[config.mk]
export PLATFORM = ihp-sg13g2
export DESIGN_NAME = matrix_load_sched_flat
export DESIGN_NICKNAME = d
export VERILOG_FILES = /design/src/rtl/matrix_pkg.sv /design/src/rtl/matrix_load_sched_if.sv /design/src/rtl/rr_arbiter.sv /design/src/rtl/matrix_load_sched.sv /design/src/flat_wrapper.sv
export SDC_FILE = /design/constraint.sdc
export NUM_CORES = 1
export LEC_CHECK = 0
export ABC_AREA = 1
export BUFFER_PORTS_ARGS = -buffer_cell sg13g2_buf_2
export CORE_ASPECT_RATIO = 1.4
export CORE_MARGIN = 20
export CORE_UTILIZATION = 44
export CTS_CLUSTER_SIZE = 7
export DETAILED_ROUTE_END_ITERATION = 8
export GPL_TIMING_DRIVEN = 0
export PLACE_DENSITY_LB_ADDON = 0.12
export SLEW_MARGIN = 20
export SYNTH_ARGS = -nofsm -noshare
export SYNTH_HDL_FRONTEND = slang
export SYNTH_HIERARCHICAL = 1
export SYNTH_SLANG_ARGS = --single-unit
[constraint.sdc]
create_clock -name clk_i -period 1.98 [get_ports clk_i]
set_input_delay 0.396 -clock clk_i [delete_from_list [all_inputs] [get_ports clk_i]]
set_output_delay 0.396 -clock clk_i [all_outputs]
set_load 0.02 [all_outputs]
[src/rtl/matrix_pkg.sv]
// Shared types and defaults for the matrix load scheduler.
// Optional feature macro: SCHED_TIMEOUT_EN (adds the ABORT state).
package matrix_pkg;

    localparam int unsigned DIM_DEF   = 4;
    localparam int unsigned WIDTH_DEF = 77;

    // Scheduler states; ABORT only exists when the stall timeout is built in.
    typedef enum logic [2:0] {
        IDLE,
        LOAD,
        COLEN,
        COMPUTE,
        DONE
`ifdef SCHED_TIMEOUT_EN
        , ABORT
`endif
    } sched_state_e;

endpackage

[src/rtl/matrix_load_sched_if.sv]
// Requester and array-side signals of the matrix load scheduler.
interface matrix_load_sched_if
    import matrix_pkg::*;
#(
    parameter int unsigned NREQ  = 2,
    parameter int unsigned WIDTH = WIDTH_DEF,
    parameter int unsigned DIM   = DIM_DEF
);
    logic [NREQ-1:0]       req_v_i;
    logic [NREQ*WIDTH-1:0] req_data_i;
    logic [NREQ-1:0]       req_r_o;
    logic [NREQ-1:0]       grant_o;
    logic [WIDTH-1:0]      row_data_o;
    logic                  row_v_o;
    logic [DIM-1:0]        col_en_o;
    logic                  busy_o;
    logic [NREQ-1:0]       done_o;
    logic                  err_o;

    modport master (
        output req_v_i, req_data_i,
        input  req_r_o, grant_o, row_data_o, row_v_o, col_en_o, busy_o, done_o, err_o
    );

    modport slave (
        input  req_v_i, req_data_i,
        output req_r_o, grant_o, row_data_o, row_v_o, col_en_o, busy_o, done_o, err_o
    );
endinterface

[src/rtl/rr_arbiter.sv]
// Combinational round-robin pick: first requester at or after ptr wins.
module rr_arbiter #(
    parameter int unsigned NREQ = 2,
    parameter int unsigned PW   = 1
) (
    input  logic [NREQ-1:0] req,
    input  logic [PW-1:0]   ptr,
    output logic [NREQ-1:0] gnt
);
    logic [PW-1:0] idx;
    logic          found;

    // Scan from ptr upward with wrap, grant the first set request.
    always_comb begin
        gnt   = '0;
        idx   = '0;
        found = 1'b0;
        for (int unsigned i = 0; i < NREQ; i++) begin
            idx = PW'((32'(ptr) + i) % NREQ);
            if (!found && req[idx]) begin
                gnt[idx] = 1'b1;
                found    = 1'b1;
            end
        end
    end
endmodule

[src/rtl/matrix_load_sched.sv]
// Matrix load scheduler: arbitrates requesters, streams DIM*DIM row words
// into the array, pulses column enables, waits out compute, signals done.
// Optional feature macro: SCHED_TIMEOUT_EN (stall timeout with ABORT state).
module matrix_load_sched
    import matrix_pkg::*;
#(
    parameter int unsigned DIM         = DIM_DEF,
    parameter int unsigned WIDTH       = WIDTH_DEF,
    parameter int unsigned NREQ        = 2,
    parameter int unsigned COMPUTE_CYC = 8,
    parameter int unsigned TIMEOUT     = 64
) (
    input  logic                clk_i,
    input  logic                rst_ni,
    matrix_load_sched_if.slave  bus
);
    localparam int unsigned CW = $clog2(DIM + 1);
    localparam int unsigned YW = $clog2(COMPUTE_CYC + 1);
    localparam int unsigned PW = (NREQ > 1) ? $clog2(NREQ) : 1;

    if (NREQ < 2 || COMPUTE_CYC < 1 || TIMEOUT < 1) begin : g_bad_param
        $error("matrix_load_sched: illegal parameter set");
    end

    sched_state_e    state;
    logic [CW-1:0]   word_cnt;
    logic [CW-1:0]   col_cnt;
    logic [YW-1:0]   cyc_cnt;
    logic [NREQ-1:0] grant_q;
    logic [PW-1:0]   grant_idx;
    logic [PW-1:0]   rr_ptr;
    logic [PW-1:0]   rr_next;
    logic [NREQ-1:0] arb_gnt;
    logic [PW-1:0]   arb_idx;
    logic [DIM-1:0]  col_en_q;
    logic [NREQ-1:0] done_q;
    logic            busy_q;
    logic            load_rdy;
    logic            hs;

    rr_arbiter #(.NREQ(NREQ), .PW(PW)) u_arb (
        .req (bus.req_v_i),
        .ptr (rr_ptr),
        .gnt (arb_gnt)
    );

    // One-hot arbiter grant to an index for data muxing.
    always_comb begin
        arb_idx = '0;
        for (int unsigned i = 0; i < NREQ; i++) begin
            if (arb_gnt[i]) arb_idx = PW'(i);
        end
    end

    // Next round-robin start: the requester after the current owner.
    always_comb begin
        rr_next = grant_idx + PW'(1);
        if (32'(grant_idx) == NREQ - 1) rr_next = '0;
    end

    // Owner word accepted this cycle; drives the array with zero latency.
    always_comb begin
        load_rdy = (state == LOAD) && (word_cnt < CW'(DIM));
        hs       = load_rdy && bus.req_v_i[grant_idx];
    end

    assign bus.req_r_o    = load_rdy ? grant_q : '0;
    assign bus.row_v_o    = hs;
    assign bus.row_data_o = hs ? bus.req_data_i[32'(grant_idx) * WIDTH +: WIDTH] : '0;
    assign bus.grant_o    = grant_q;
    assign bus.col_en_o   = col_en_q;
    assign bus.busy_o     = busy_q;
    assign bus.done_o     = done_q;

`ifdef SCHED_TIMEOUT_EN
    localparam int unsigned SW = $clog2(TIMEOUT + 1);
    logic [SW-1:0] stall_cnt;
    logic          err_q;
    assign bus.err_o = err_q;
`else
    assign bus.err_o = 1'b0;
`endif

    // Scheduler FSM with its counters and registered status outputs.
    always_ff @(posedge clk_i or negedge rst_ni) begin
        if (!rst_ni) begin
            state     <= IDLE;
            word_cnt  <= '0;
            col_cnt   <= '0;
            cyc_cnt   <= '0;
            grant_q   <= '0;
            grant_idx <= '0;
            rr_ptr    <= '0;
            col_en_q  <= '0;
            done_q    <= '0;
            busy_q    <= 1'b0;
`ifdef SCHED_TIMEOUT_EN
            stall_cnt <= '0;
            err_q     <= 1'b0;
`endif
        end else begin
            case (state)
                IDLE: begin
                    if (|bus.req_v_i) begin
                        state     <= LOAD;
                        grant_q   <= arb_gnt;
                        grant_idx <= arb_idx;
                        busy_q    <= 1'b1;
                    end
                end
                LOAD: begin
                    if (hs) begin
                        word_cnt <= word_cnt + CW'(1);
                        if (word_cnt == CW'(DIM - 1)) begin
                            state    <= COLEN;
                            col_en_q <= DIM'(1) << col_cnt;
                        end
`ifdef SCHED_TIMEOUT_EN
                        stall_cnt <= '0;
                    end else if (stall_cnt == SW'(TIMEOUT - 1)) begin
                        state     <= ABORT;
                        err_q     <= 1'b1;
                        stall_cnt <= '0;
                        word_cnt  <= '0;
                        col_cnt   <= '0;
                    end else begin
                        stall_cnt <= stall_cnt + SW'(1);
`endif
                    end
                end
                COLEN: begin
                    col_en_q <= '0;
                    col_cnt  <= col_cnt + CW'(1);
                    word_cnt <= '0;
                    state    <= (col_cnt == CW'(DIM - 1)) ? COMPUTE : LOAD;
                end
                COMPUTE: begin
                    if (cyc_cnt == YW'(COMPUTE_CYC - 1)) begin
                        state   <= DONE;
                        cyc_cnt <= '0;
                        col_cnt <= '0;
                        done_q  <= grant_q;
                    end else begin
                        cyc_cnt <= cyc_cnt + YW'(1);
                    end
                end
                DONE: begin
                    done_q    <= '0;
                    grant_q   <= '0;
                    grant_idx <= '0;
                    rr_ptr    <= rr_next;
                    busy_q    <= 1'b0;
                    state     <= IDLE;
                end
`ifdef SCHED_TIMEOUT_EN
                ABORT: begin
                    err_q     <= 1'b0;
                    grant_q   <= '0;
                    grant_idx <= '0;
                    rr_ptr    <= rr_next;
                    busy_q    <= 1'b0;
                    state     <= IDLE;
                end
`endif
                default: state <= IDLE;
            endcase
        end
    end
endmodule

[src/flat_wrapper.sv]
// flat-port wrapper written by rule: the top's interface ports become plain ports
module matrix_load_sched_flat import matrix_pkg::*;
#(
    parameter int unsigned DIM         = DIM_DEF,
    parameter int unsigned WIDTH       = WIDTH_DEF,
    parameter int unsigned NREQ        = 2,
    parameter int unsigned COMPUTE_CYC = 8,
    parameter int unsigned TIMEOUT     = 64
)
  (clk_i, rst_ni, bus_req_v_i, bus_req_data_i, bus_req_r_o, bus_grant_o, bus_row_data_o, bus_row_v_o, bus_col_en_o, bus_busy_o, bus_done_o, bus_err_o);
  matrix_load_sched_if #(.NREQ(NREQ), .WIDTH(WIDTH), .DIM(DIM)) bus_i ();
  input  logic clk_i;
  input  logic rst_ni;
  input wire logic [$bits(bus_i.req_v_i)-1:0] bus_req_v_i;
  input wire logic [$bits(bus_i.req_data_i)-1:0] bus_req_data_i;
  output wire logic [$bits(bus_i.req_r_o)-1:0] bus_req_r_o;
  output wire logic [$bits(bus_i.grant_o)-1:0] bus_grant_o;
  output wire logic [$bits(bus_i.row_data_o)-1:0] bus_row_data_o;
  output wire logic [$bits(bus_i.row_v_o)-1:0] bus_row_v_o;
  output wire logic [$bits(bus_i.col_en_o)-1:0] bus_col_en_o;
  output wire logic [$bits(bus_i.busy_o)-1:0] bus_busy_o;
  output wire logic [$bits(bus_i.done_o)-1:0] bus_done_o;
  output wire logic [$bits(bus_i.err_o)-1:0] bus_err_o;
  assign bus_i.req_v_i = bus_req_v_i;
  assign bus_i.req_data_i = bus_req_data_i;
  assign bus_req_r_o = bus_i.req_r_o;
  assign bus_grant_o = bus_i.grant_o;
  assign bus_row_data_o = bus_i.row_data_o;
  assign bus_row_v_o = bus_i.row_v_o;
  assign bus_col_en_o = bus_i.col_en_o;
  assign bus_busy_o = bus_i.busy_o;
  assign bus_done_o = bus_i.done_o;
  assign bus_err_o = bus_i.err_o;
  matrix_load_sched #(.DIM(DIM), .WIDTH(WIDTH), .NREQ(NREQ), .COMPUTE_CYC(COMPUTE_CYC), .TIMEOUT(TIMEOUT)) u_core (.clk_i(clk_i), .rst_ni(rst_ni), .bus(bus_i));
endmodule
* Word-level counts from Yosys, hierarchy flattened
Index checks and enable logic that the tools add are counted.
Storage, ports and cells: register bits 24, input bits 158, output and inout bits 90, logic and storage cells 93
Operators by class: add/sub/neg operators 5, multiply operators 1, order comparisons 6, equal/unequal tests 11, shifts and indexed selects 2, multiplexer cells 39, bitwise logic cells 1, reduce and logical (&&, ||, !) cells 18
Operator list (number):
- 154-bit by 9-bit variable part select with 77-bit output | 1
- 77-bit two-way mux | 1
- 3-bit two-way mux | 6
- 1-bit two-way mux | 13
- 3-bit by 2-bit equality test with 1-bit output (second input constant) | 4
- 2-bit two-way mux | 6
- 4-bit two-way mux | 3
- 3-bit one-hot mux with 2 select lines | 2
- 3-bit one-hot mux with 4 select lines | 1
- 1-bit by 7-bit multiplier with 8-bit output (second input constant) | 1
- 2-bit one-hot mux with 2 select lines | 2
- 4-bit one-hot mux with 2 select lines | 1
- 2-bit AND reduction | 4
- 2-bit nonzero test | 4
- 3-bit by 1-bit adder with 3-bit output (second input constant) | 2
- 1-bit by 2-bit < comparator with 1-bit output (second input constant) | 3
- 2-bit by 1-bit != test with 1-bit output (second input constant) | 3
- 1-bit logical AND | 5
- 4-bit by 1-bit adder with 4-bit output (second input constant) | 1
- 4-bit by 3-bit equality test with 1-bit output (second input constant) | 1
- 1-bit one-hot mux with 2 select lines | 2
- 4-bit AND reduction | 1
- 1-bit by 3-bit << shifter with 4-bit output (first input constant) | 1
- 3-bit by 1-bit equality test with 1-bit output (second input constant) | 1
- other kinds (11) | 14

* Depth between registers and ports, before layout
Gate-level depths: netlist of run 1.
depth in word-level cells 10, gate-level depth with buffers 9, depth with buffers taken out 8

* Cells and area by module
Netlist of run 1, hierarchy kept.
Modules (own cells, without submodules):
- matrix_load_sched | instances 1, cells an instance 380, area each 4272.9 sq um, sequential area each 1126.7 sq um
- rr_arbiter | instances 1, cells an instance 5, area each 45.4 sq um, sequential area each 0.0 sq um

* Least setup slack after synthesis of run 1
No wires, ideal clock.
path kind input -> output, start point input port bus_req_v_i[0], end point output port bus_row_data_o[46], arrival 1.021 ns, data required time 1.584 ns, slack 0.563 ns, stages 7, buffers on the path 2, cells stage by stage nand2_1 nand2_1 nor2b_2 inv_4 buf_8 buf_16 a21oi_2
Between the ends: word-level cells in the longest chain between the ends 4
RTL lines:
- start, declared | RTL line flat_wrapper.sv:14 | input wire logic [$bits(bus_i.req_v_i)-1:0] bus_req_v_i;
- 1-bit two-way mux (not written as such) (2 in a row) | RTL line matrix_load_sched.sv:64 | hs = load_rdy && bus.req_v_i[grant_idx];
- 1-bit logical AND | RTL line matrix_load_sched.sv:64
- named net bus_row_v_o | RTL line flat_wrapper.sv:19 | output wire logic [$bits(bus_i.row_v_o)-1:0] bus_row_v_o;
- 77-bit two-way mux | RTL line matrix_load_sched.sv:69 | assign bus.row_data_o = hs ? bus.req_data_i[32'(grant_idx) * WIDTH +: WIDTH] : '0;
- end, declared | RTL line flat_wrapper.sv:18 | output wire logic [$bits(bus_i.row_data_o)-1:0] bus_row_data_o;
The timed path passes the listed nets, and every way through them passes these cells. The select of a mux whose other input is x is not followed.

==> impl_metrics.py, run 1 <==
metrics = {
    "status": {
        "status": "completed",
    },
    "clock_network": {
        "cts_tree": "built",
        "cts_max_path_buffers": 2,
        "cts_buffers": 5,
        "cts_max_level": 2,
        "numClockSinks": 23,
        "clk_latency_ns": 0.19,
        "clkTransAtPathRegs_ns": 0.04,
        "cts-root-buf": "buf_4",
    },
    "power": {
        "powerDensity_nw_per_um2": 466.0,
        "p_sw_w": 0.001409,
        "p_comb_share_pct": 63.5,
        "p_clk_share_pct": 5.8,
        "p_leak_nw": 205.2,
        "p_int_w": 0.001816,
        "switching_share_pct": 43.68,
        "peakVddDrop_v": 0.008810,
        "seqPwrFrac_pct": 30.7,
    },
    "placement": {
        "gp_congestion": 0.6520,
        "dpl_cell_area_um2": 6760,
        "placedCellCount": 660,
        "dp_hpwl_um": 15590,
        "portBuffers": 246,
    },
    "sta": {
        "rsz0062_at_grt": "no",
        "fin_skew_ns": 0.003280,
        "period_share_pct": 93.05,
        "drv_fanout": 0,
        "worst_pin_slew_ns": 0.2243,
        "slew_headroom_pct": 91.06,
        "hold_violations": 0,
        "setup_viol": 0,
        "period_minus_slack_ns": 1.842,
        "clock.fmax_mhz": 542.8,
        "slew_violations": 0,
    },
    "critical_path": {
        "end_kind": "output port",
        "crit_end": "bus_row_data_o[70]",
        "path_cells": "buf_4 -> inv_4 -> buf_4 -> nand2_1 -> nand2_1 -> nor2b_2 -> inv_4 -> buf_8 -> buf_8 -> buf_16 -> buf_4 -> a21oi_2 -> buf_8",
        "path_buf_inv": 9,
        "crit_start": "u_core/bus.grant_o[1]",
        "cp.required_ns": 1.58,
        "arrival_ns": 1.45,
        "start_kind": "flip-flop",
        "crit_fanout": 8,
        "rrSetupSlack_ns": 0.88,
        "path_depth": 13,
        "path_class": "flip-flop to output port",
        "rr_startpoint": "u_core/bus.grant_o[1]",
        "critPathMaxStageDelay_ns": 0.18,
        "slowest_stage": "dfrbpq_1",
        "r2r_cells": 9,
        "critPathTopFamily": "buffers and inverters",
        "timing.rr.end": "u_core/bus.col_en_o[1]",
    },
    "finish": {
        "syn_to_final_growth_pct": 60.25,
        "drive_gt1_share_pct": 45.73,
        "nets": 826,
        "instances_no_fill": 667,
        "final_area_um2": 6920,
        "fill_cells": 516,
        "n_antenna_cell": 0,
    },
    "grt": {
        "overflow": 0,
        "grt_pass1_wl_um": 24920,
        "grt_pass1_vias": 3343,
        "grt.total_usage_pct": 11.80,
        "antenna_found_initial": 0,
        "grt_max_degree": 9,
    },
    "die": {
        "die_w_um": 123.7,
        "start_util_pct": 45.59,
        "num_rows": 30,
        "die_y_um": 157.2,
        "core-area_um2": 9471,
        "num_io_pins": 248,
        "n_tap_cell": 0,
        "die_area_um2": 19450,
    },
    "detailed_routing": {
        "metal3_length_um": 7236,
        "dr.first_iter.drc_count": 153,
        "vias": 3556,
        "routed_wl_um": 17480,
        "ant_nets": 0,
        "wl_metal4_um": 607,
        "wl_per_cell_um": 26.21,
        "drc": 0,
        "wl_metal2_um": 9638,
        "viasPerCell": 5.331,
        "dr.pass1.iters": 4,
    },
    "logic_synthesis": {
        "synth_warnings": 5,
        "synth_area_leader_cell": "nand2_1",
        "ys_ff_latch": 23,
        "yosysSeqAreaShare_pct": 26.09,
        "avgSynthCellArea_um2": 11.22,
        "synth_cell_types": 26,
        "syn-num-nets": 543,
        "syn_inst": 385,
        "netlist_area_um2": 4318,
        "yosys-top-cells-area": "nand2_1 (30%), dfrbpq_1 (26%), a21oi_1 (13%), a21oi_2 (10%), nor2_1 (3.4%)",
        "yosysTopAreaCellShare_pct": 30.25,
    },
    "min_path": {
        "hold_path.class": "flip-flop to flip-flop",
    },
    "run": {
        "cap_violations": 0,
    },
}
==> power groups by stage <==
stage / clock network [W] / registers, W / logic, W
2_1_floorplan: 0 / 0.00102 / 0.00118
3_3_place_gp: 0 / 0.000986 / 0.00186
3_5_place_dp: 0 / 0.000997 / 0.00199
4_1_cts: 0.000191 / 0.000989 / 0.00201
5_1_grt: 0.000213 / 0.00100 / 0.00222
6_report: 0.000188 / 0.000988 / 0.00205
==> cells in the mapped netlist <==
master	number
xor2_1	2
nand3_1	7
buf_16	3
buf_4	1
inv_4	3
a21oi_1	60
nor2b_1	3
nor2_1	20
nor3_1	2
inv_1	9
nor2b_2	1
nand2_2	3
nor3_2	1
tielo	1
nand3b_1	1
buf_2	4
buf_1	18
inv_2	1
nor2_2	1
o21ai_1	7
buf_8	1
nand4_1	1
dfrbpq_1	23
nand2_1	180
a21o_1	2
a21oi_2	30
==> logic make-up after synthesis <==
group	synth area share, %
AND/OR/NAND/NOR	38.36
AO/OA/AOI/OAI	24.75
buffers and inverters	9.958
flip-flops	26.09
XOR/XNOR	0.6723
other	0.1681
==> cells in the final DEF (no fill, tap or decap), drive strengths merged <==
| cell | count |
|---|---|
| nand4 | 1 |
| dfrbpq | 23 |
| nand3b | 1 |
| xor2 | 2 |
| nor2 | 21 |
| nand3 | 7 |
| inv | 14 |
| nand2 | 183 |
| o21ai | 7 |
| a21oi | 90 |
| buf | 308 |
| tielo | 1 |
| nor3 | 3 |
| a21o | 2 |
| nor2b | 4 |
==> worst register-to-register path: cells and delay by family (launching register included) <==
kind / cells / stage delay [ns]
flip-flops: 1 / 0.18
buffers and inverters: 3 / 0.23
AO/OA/AOI/OAI: 1 / 0.04
AND/OR/NAND/NOR: 5 / 0.51
==> per-stage QoR <==
stage	util [%]	setup slack (ns)	total power, W	setup TNS, ns	hold slack (ns)
final	73.07	0.1376	0.003225	0	0.2872
after global routing	73.07	0.02193	0.003441	0	0.3011
after CTS	72.43	0.01059	0.003188	0	0.2825
after detailed placement	71.38	-0.1053	0.002984	-2.365	0.2699
after global placement	69.16	0.4025	0.002843	0	0.2607
after floorplan	-	0.5630	0.002198	0	0.2490
==> area by class of cell <==
cell class	count	area (µm²)	share of cell area, %
Multi-Input combinational cell	321	2754	39.80
Timing Repair Buffer	276	2524	36.47
Sequential cell	23	1127	16.28
Buffer	27	341.1	4.929
Inverter	13	88.91	1.285
Clock buffer	5	72.58	1.049
Tie cell	1	7.258	0.1049
Clock inverter	1	5.443	0.07866
==> registers in the layout, summed over array words and instances, names as in the netlist <==
name / flops
u_core/bus.col_en_o: 4
u_core/cyc_cnt: 4
u_core/col_cnt: 3
u_core/state: 3
u_core/word_cnt: 3
u_core/bus.done_o: 2
u_core/bus.grant_o: 2
u_core/bus.busy_o: 1
u_core/rr_ptr: 1
==> how the worst min path moves through the flow <==
stage          cells after the start  slack (ns)           endpoint              start
2_1_floorplan                      2        0.25  u_core/cyc_cnt[3]  u_core/cyc_cnt[3]
3_3_place_gp                       2        0.26  u_core/cyc_cnt[3]  u_core/cyc_cnt[3]
3_5_place_dp                       2        0.27  u_core/cyc_cnt[3]  u_core/cyc_cnt[3]
4_1_cts                            2        0.28  u_core/cyc_cnt[3]  u_core/cyc_cnt[3]
5_1_grt                            1        0.30  u_core/cyc_cnt[2]  u_core/cyc_cnt[2]
6_report                           2        0.29  u_core/cyc_cnt[3]  u_core/cyc_cnt[3]
==> per-layer routing <==
layer | vias to the layer above | track usage (%) | share of wire [%]
Metal5 | - | 0 | 0
Metal2 | 1624 | 32.75 | 55
Metal3 | 107 | 16.71 | 41
Metal1 | 1825 | - | -
Metal4 | 0 | 0.1242 | 3.5
==> what timing repair did <==
item	CTS	global route
endpoints found under the setup margin	35	24
resized for setup	6	7
setup buffers	1	0
hold buffers	0	0
endpoints found under the hold margin	0	0
(Power assumes the default switching activity.)
==> run 2: changes to the inputs <==
CORE_MARGIN = 30   (was 20)
SLEW_MARGIN = 15   (was 20)
==> impl_metrics.py, run 2 (synthesis results as in run 1) <==
metrics = {
    "power": {
        "p_sw_w": 0.001445,
        "switching_share_pct": 44.35,
        "p_comb_share_pct": 63.8,
        "seqPwrFrac_pct": 30.2,
        "powerDensity_nw_per_um2": 471.4,
        "p_leak_nw": 202.7,
        "p_int_w": 0.001813,
        "p_clk_share_pct": 6.0,
        "peakVddDrop_v": 0.009081,
    },
    "die": {
        "n_tap_cell": 0,
        "core-area_um2": 9417,
        "die_y_um": 177.2,
        "die_area_um2": 25470,
        "num_rows": 30,
        "start_util_pct": 45.86,
        "num_io_pins": 248,
        "die_w_um": 143.7,
    },
    "grt": {
        "grt_pass1_vias": 3303,
        "grtUsagemetal2_pct": 25.88,
        "busiest_layer": "Metal2",
        "grt_pass1_wl_um": 26680,
        "grt_max_degree": 9,
        "globalRoutemetal4Util_pct": 0.4290,
        "use_metal3_pct": 14.74,
        "antenna_found_initial": 0,
        "overflow": 0,
        "grt.total_usage_pct": 10.00,
    },
    "detailed_routing": {
        "dr.pass1.iters": 5,
        "viasPerCell": 5.334,
        "dr.first_iter.drc_count": 221,
        "routed_wl_um": 19920,
        "drc": 0,
        "vias": 3563,
        "ant_nets": 0,
        "wl_per_cell_um": 29.82,
    },
    "finish": {
        "drive_gt1_share_pct": 45.66,
        "multi_input_area_um2": 2754,
        "final_cell_mix": "buf_2 (249), nand2_1 (180), a21oi_1 (60)",
        "final_common_cell": "buf_2",
        "syn_to_final_growth_pct": 60.08,
        "nets": 827,
        "fill_cells": 517,
        "instances_no_fill": 668,
        "n_antenna_cell": 0,
        "regArea_um2": 1127,
    },
    "critical_path": {
        "rr_startpoint": "u_core/bus.grant_o[1]",
        "critPathMaxStageDelay_ns": 0.18,
        "path_depth": 13,
        "cp.required_ns": 1.58,
        "arrival_ns": 1.46,
        "timing.rr.end": "u_core/bus.col_en_o[1]",
        "end_kind": "output port",
        "path_class": "flip-flop to output port",
        "path_cells": "buf_4 -> inv_4 -> buf_4 -> nand2_1 -> nand2_1 -> nor2b_2 -> inv_4 -> buf_8 -> buf_8 -> buf_16 -> buf_4 -> a21oi_2 -> buf_2",
        "critPathTopFamily": "buffers and inverters",
        "r2r_cells": 9,
        "path_buf_inv": 9,
        "rrSetupSlack_ns": 0.89,
        "cp_common_cell": "buf_4",
        "crit_fanout": 8,
        "start_kind": "flip-flop",
        "crit_end": "bus_row_data_o[58]",
        "crit_start": "u_core/bus.grant_o[1]",
        "slowest_stage": "dfrbpq_1",
    },
    "placement": {
        "dp_slack_ns": -0.1109,
        "portBuffers": 246,
        "placedCellCount": 660,
        "gp_congestion": 0.6656,
        "dp_hpwl_um": 17930,
    },
    "clock_network": {
        "clk_latency_ns": 0.19,
        "cts-root-buf": "buf_4",
        "cts_buffers": 5,
        "cts_tree": "built",
        "cts_max_path_buffers": 2,
        "cts_max_level": 2,
        "clkTransAtPathRegs_ns": 0.04,
        "numClockSinks": 23,
    },
    "sta": {
        "slew_violations": 0,
        "clock.fmax_mhz": 538.6,
        "fin_skew_ns": 0.003108,
        "setup_slack_ns": 0.1232,
        "period_minus_slack_ns": 1.857,
        "hold_violations": 0,
        "worst_pin_slew_ns": 0.2411,
        "drv_fanout": 0,
        "setup_viol": 0,
        "rsz0062_at_grt": "no",
        "slew_headroom_pct": 90.38,
        "period_share_pct": 93.78,
    },
    "status": {
        "status": "completed",
    },
    "min_path": {
        "hold_path.class": "flip-flop to flip-flop",
    },
    "run": {
        "cap_violations": 0,
    },
}
-- run 2: cell count changes in the layout (fill, tap and decap cells not counted) --
cell,change
buf_1,+1
buf_8,-1
buf_2,+1
-- run 2: repair_timing --
item / CTS / global route
endpoints found under the setup margin: 35 / 29
setup buffers: 1 / 1
hold buffers: 0 / 0
resized for setup: 6 / 6
-- run 2: through the flow --
| step | utilization (%) | hold slack (ns) | TNS [ns] | power, W | instance area (µm²) |
|---|---|---|---|---|---|
| 2_1_floorplan | - | 0.2490 | 0 | 0.002198 | 4318 |
| 3_3_place_gp | 69.56 | 0.2586 | 0 | 0.002878 | 6550 |
| 3_5_place_dp | 71.79 | 0.2671 | -2.487 | 0.003016 | 6760 |
| 4_1_cts | 72.85 | 0.2830 | 0 | 0.003235 | 6860 |
| 5_1_grt | 73.41 | 0.2858 | 0 | 0.003471 | 6913 |
| 6_report | 73.41 | 0.2815 | 0 | 0.003259 | 6913 |
-- run 2: layout make-up --
cell class                      count  area share [%]
Buffer                             27           4.934
Clock buffer                        5           1.050
Clock inverter                      1         0.07874
Inverter                           13           1.286
Multi-Input combinational cell    321           39.84
Sequential cell                    23           16.30
Tie cell                            1          0.1050
Timing Repair Buffer              277           36.40
-- run 2: worst min-delay path by stage --
stage                              endpoint         startpoint  depth (start not counted)  slack [ns]
after floorplan           u_core/cyc_cnt[3]  u_core/cyc_cnt[3]                          2        0.25
final                     u_core/cyc_cnt[2]  u_core/cyc_cnt[2]                          1        0.28
after global routing      u_core/cyc_cnt[2]  u_core/cyc_cnt[2]                          1        0.29
after global placement    u_core/cyc_cnt[3]  u_core/cyc_cnt[3]                          2        0.26
after CTS                 u_core/cyc_cnt[2]  u_core/cyc_cnt[2]                          1        0.28
after detailed placement  u_core/cyc_cnt[2]  u_core/cyc_cnt[2]                          1        0.27
-- run 2: power groups by stage --
| stage | clock (W) | sequential [W] | combinational, W |
|---|---|---|---|
| after global routing | 0.000214 | 0.000999 | 0.00226 |
| after floorplan | 0 | 0.00102 | 0.00118 |
| final | 0.000194 | 0.000984 | 0.00208 |
| after global placement | 0 | 0.000985 | 0.00189 |
| after detailed placement | 0 | 0.000992 | 0.00202 |
| after CTS | 0.000198 | 0.000984 | 0.00205 |
-- run 2: routing by layer --
metal | share of wire (%) | wire (µm)
Metal2 | 53 | 10520
Metal4 | 4.2 | 829
Metal3 | 43 | 8505
Metal5 | 0.35 | 70
==> run 3: changes to the inputs <==
ABC_AREA = default   (was 1)
clock period = 2.4 ns   (was 1.98 ns; I/O delays follow)
==> impl_metrics.py, run 3 <==
metrics = {
    "status": {
        "status": "completed",
    },
    "critical_path": {
        "cp.required_ns": 1.92,
        "crit_fanout": 8,
        "rrSetupSlack_ns": 1.10,
        "arrival_ns": 1.48,
        "path_class": "flip-flop to output port",
        "start_kind": "flip-flop",
        "end_kind": "output port",
    },
    "logic_synthesis": {
        "synth_comb_area_leader": "simple AND/OR/NAND/NOR gates",
        "synth-compound-area-share_pct": 21.04,
        "yosysSeqAreaShare_pct": 25.97,
        "muxShareOfSynthArea_pct": 2.091,
        "synth-simple-area-share_pct": 40.78,
        "yosys-top-cells-area": "dfrbpq_1 (26%), nor2b_1 (17%), a21oi_1 (17%), nor2_1 (14%), buf_1 (3.5%)",
        "syn-num-nets": 540,
        "synth-xor-area-share_pct": 1.004,
        "netlist_area_um2": 4338,
        "post-synth-top-count-cell": "nor2b_1",
        "ys_ff_latch": 23,
        "yosysTopAreaCellShare_pct": 25.97,
        "synth_cell_types": 26,
        "synth_warnings": 5,
        "avgSynthCellArea_um2": 11.36,
        "synth_area_leader_cell": "dfrbpq_1",
        "syn_inst": 382,
        "synthTopCellsByCount": "nor2b_1 (83), a21oi_1 (82), nor2_1 (82)",
        "synth-main-ff-cell": "dfrbpq_1",
    },
    "clock_network": {
        "cts_max_path_buffers": 2,
        "clk_latency_ns": 0.20,
        "post_cts_resized": 0,
        "cts_setup_buffers": 0,
        "cts-root-buf": "buf_4",
        "cts_tree": "built",
        "cts_max_level": 2,
        "cts_buffers": 5,
        "clkTransAtPathRegs_ns": 0.04,
        "holdBufCountCts": 0,
        "numClockSinks": 23,
    },
    "placement": {
        "gp_congestion": 0.6795,
        "dp_hpwl_um": 18010,
        "placedCellCount": 660,
        "portBuffers": 246,
    },
    "run": {
        "cap_violations": 0,
    },
    "detailed_routing": {
        "viasPerCell": 5.264,
        "dr.first_iter.drc_count": 234,
        "routed_wl_um": 19970,
        "drc": 0,
        "wl_per_cell_um": 29.98,
        "ant_nets": 0,
        "vias": 3506,
        "dr.pass1.iters": 4,
    },
    "power": {
        "p_clk_share_pct": 5.7,
        "p_leak_nw": 228.9,
        "p_int_w": 0.001561,
        "seqPwrFrac_pct": 28.4,
        "p_comb_share_pct": 65.8,
        "powerDensity_nw_per_um2": 413.7,
        "peakVddDrop_v": 0.003858,
        "switching_share_pct": 45.16,
        "p_sw_w": 0.001285,
    },
    "grt": {
        "grt_pass1_wl_um": 27230,
        "grt_max_degree": 9,
        "grt.total_usage_pct": 10.33,
        "antenna_found_initial": 0,
        "overflow": 0,
        "grt_pass1_vias": 3418,
    },
    "die": {
        "die_y_um": 177.5,
        "start_util_pct": 44.33,
        "num_rows": 31,
        "n_tap_cell": 0,
        "core-area_um2": 9787,
        "die_w_um": 143.9,
        "die_area_um2": 25540,
        "num_io_pins": 248,
    },
    "sta": {
        "period_share_pct": 81.84,
        "clock.fmax_mhz": 509.1,
        "drv_fanout": 0,
        "hold_violations": 0,
        "rsz0062_at_grt": "no",
        "fin_skew_ns": 0.006053,
        "worst_pin_slew_ns": 0.3225,
        "slew_headroom_pct": 87.14,
        "slew_violations": 0,
        "hold_ws_ns": 0.2834,
        "setup_viol": 0,
        "fin_setup_tns_ns": 0,
        "period_minus_slack_ns": 1.964,
    },
    "finish": {
        "instances_no_fill": 666,
        "regArea_um2": 1127,
        "drive_gt1_share_pct": 39.79,
        "nets": 825,
        "fill_cells": 523,
        "n_antenna_cell": 0,
        "final_cell_mix": "buf_2 (247), nor2b_1 (83), a21oi_1 (82), nor2_1 (82), buf_1 (53)",
        "multi_input_area_um2": 2816,
        "syn_to_final_growth_pct": 58.59,
        "final_common_cell": "buf_2",
    },
    "min_path": {
        "hold_path.class": "flip-flop to flip-flop",
    },
}
-- run 3: cell count changes after synthesis, moves of 6 or more --
cell	delta
nand4_1	+6
a21oi_2	-30
nor2_1	+62
buf_4	+8
nand2_1	-167
and2_1	+6
a21oi_1	+22
nor2b_1	+80
-- run 3: metrics by stage --
step	setup WS, ns	total power (W)	instance area, µm²	utilization (%)
2_1_floorplan	0.8478	0.001930	4338	-
3_3_place_gp	0.6554	0.002547	6570	67.13
3_5_place_dp	0.5232	0.002687	6802	69.50
4_1_cts	0.4339	0.002852	6880	70.30
5_1_grt	0.3174	0.003048	6880	70.30
6_report	0.4358	0.002846	6880	70.30
-- run 3: cell type report --
| class | instances | area share (%) |
|---|---|---|
| Buffer | 33 | 4.931 |
| Clock buffer | 5 | 1.055 |
| Clock inverter | 1 | 0.07911 |
| Inverter | 9 | 0.7120 |
| Multi-Input combinational cell | 316 | 40.93 |
| Sequential cell | 23 | 16.38 |
| Tie cell | 1 | 0.1055 |
| Timing Repair Buffer | 278 | 35.81 |
-- run 3: metal layers --
layer   wire length (µm)  share of wire (%)  track usage [%]  vias up
Metal5                 0                  0                0        -
Metal3              8866                 44            16.47       90
Metal2             10430                 52            25.80     1577
Metal4               668                3.3                0        0
Metal1                 -                  -                -     1839
-- run 3: power groups by stage --
| stage | Sequential, W | Combinational [W] | Clock [W] |
|---|---|---|---|
| finish | 0.000809 | 0.00187 | 0.000163 |
| global route | 0.000825 | 0.00205 | 0.000177 |
| CTS | 0.000810 | 0.00188 | 0.000165 |
| detailed placement | 0.000817 | 0.00187 | 0 |
| global placement | 0.000815 | 0.00173 | 0 |
| floorplan | 0.000834 | 0.00110 | 0 |
-- run 3: critical path: stages, from the launching register on --
cell	delay, ns
dfrbpq_1	0.19
buf_1	0.15
nor2b_2	0.21
nand4_1	0.14
buf_4	0.14
buf_4	0.09
buf_1	0.14
nor2_1	0.10
buf_2	0.12
-- run 3: path summary, 6_finish.rpt --
path | start | to | cells after the start
worst max-delay path | u_core/state[0] | bus_row_data_o[27] | 8
worst min-delay path | u_core/cyc_cnt[2] | u_core/cyc_cnt[3] | 1
worst max register to register | u_core/state[0] | u_core/word_cnt[0] | 8
worst min register to register | u_core/cyc_cnt[2] | u_core/cyc_cnt[3] | 1
max in group asynchronous | rst_ni | u_core/bus.done_o[0] | 3
min in group asynchronous | rst_ni | u_core/bus.grant_o[1] | 2
-- run 3: logic make-up after synthesis --
logic type | count (synthesis)
AOI/OAI and AO/OA | 98
xor gates and xnor gates | 3
buffers and inverters | 42
DFF | 23
muxes | 5
other | 1
and+or+nand+nor | 210
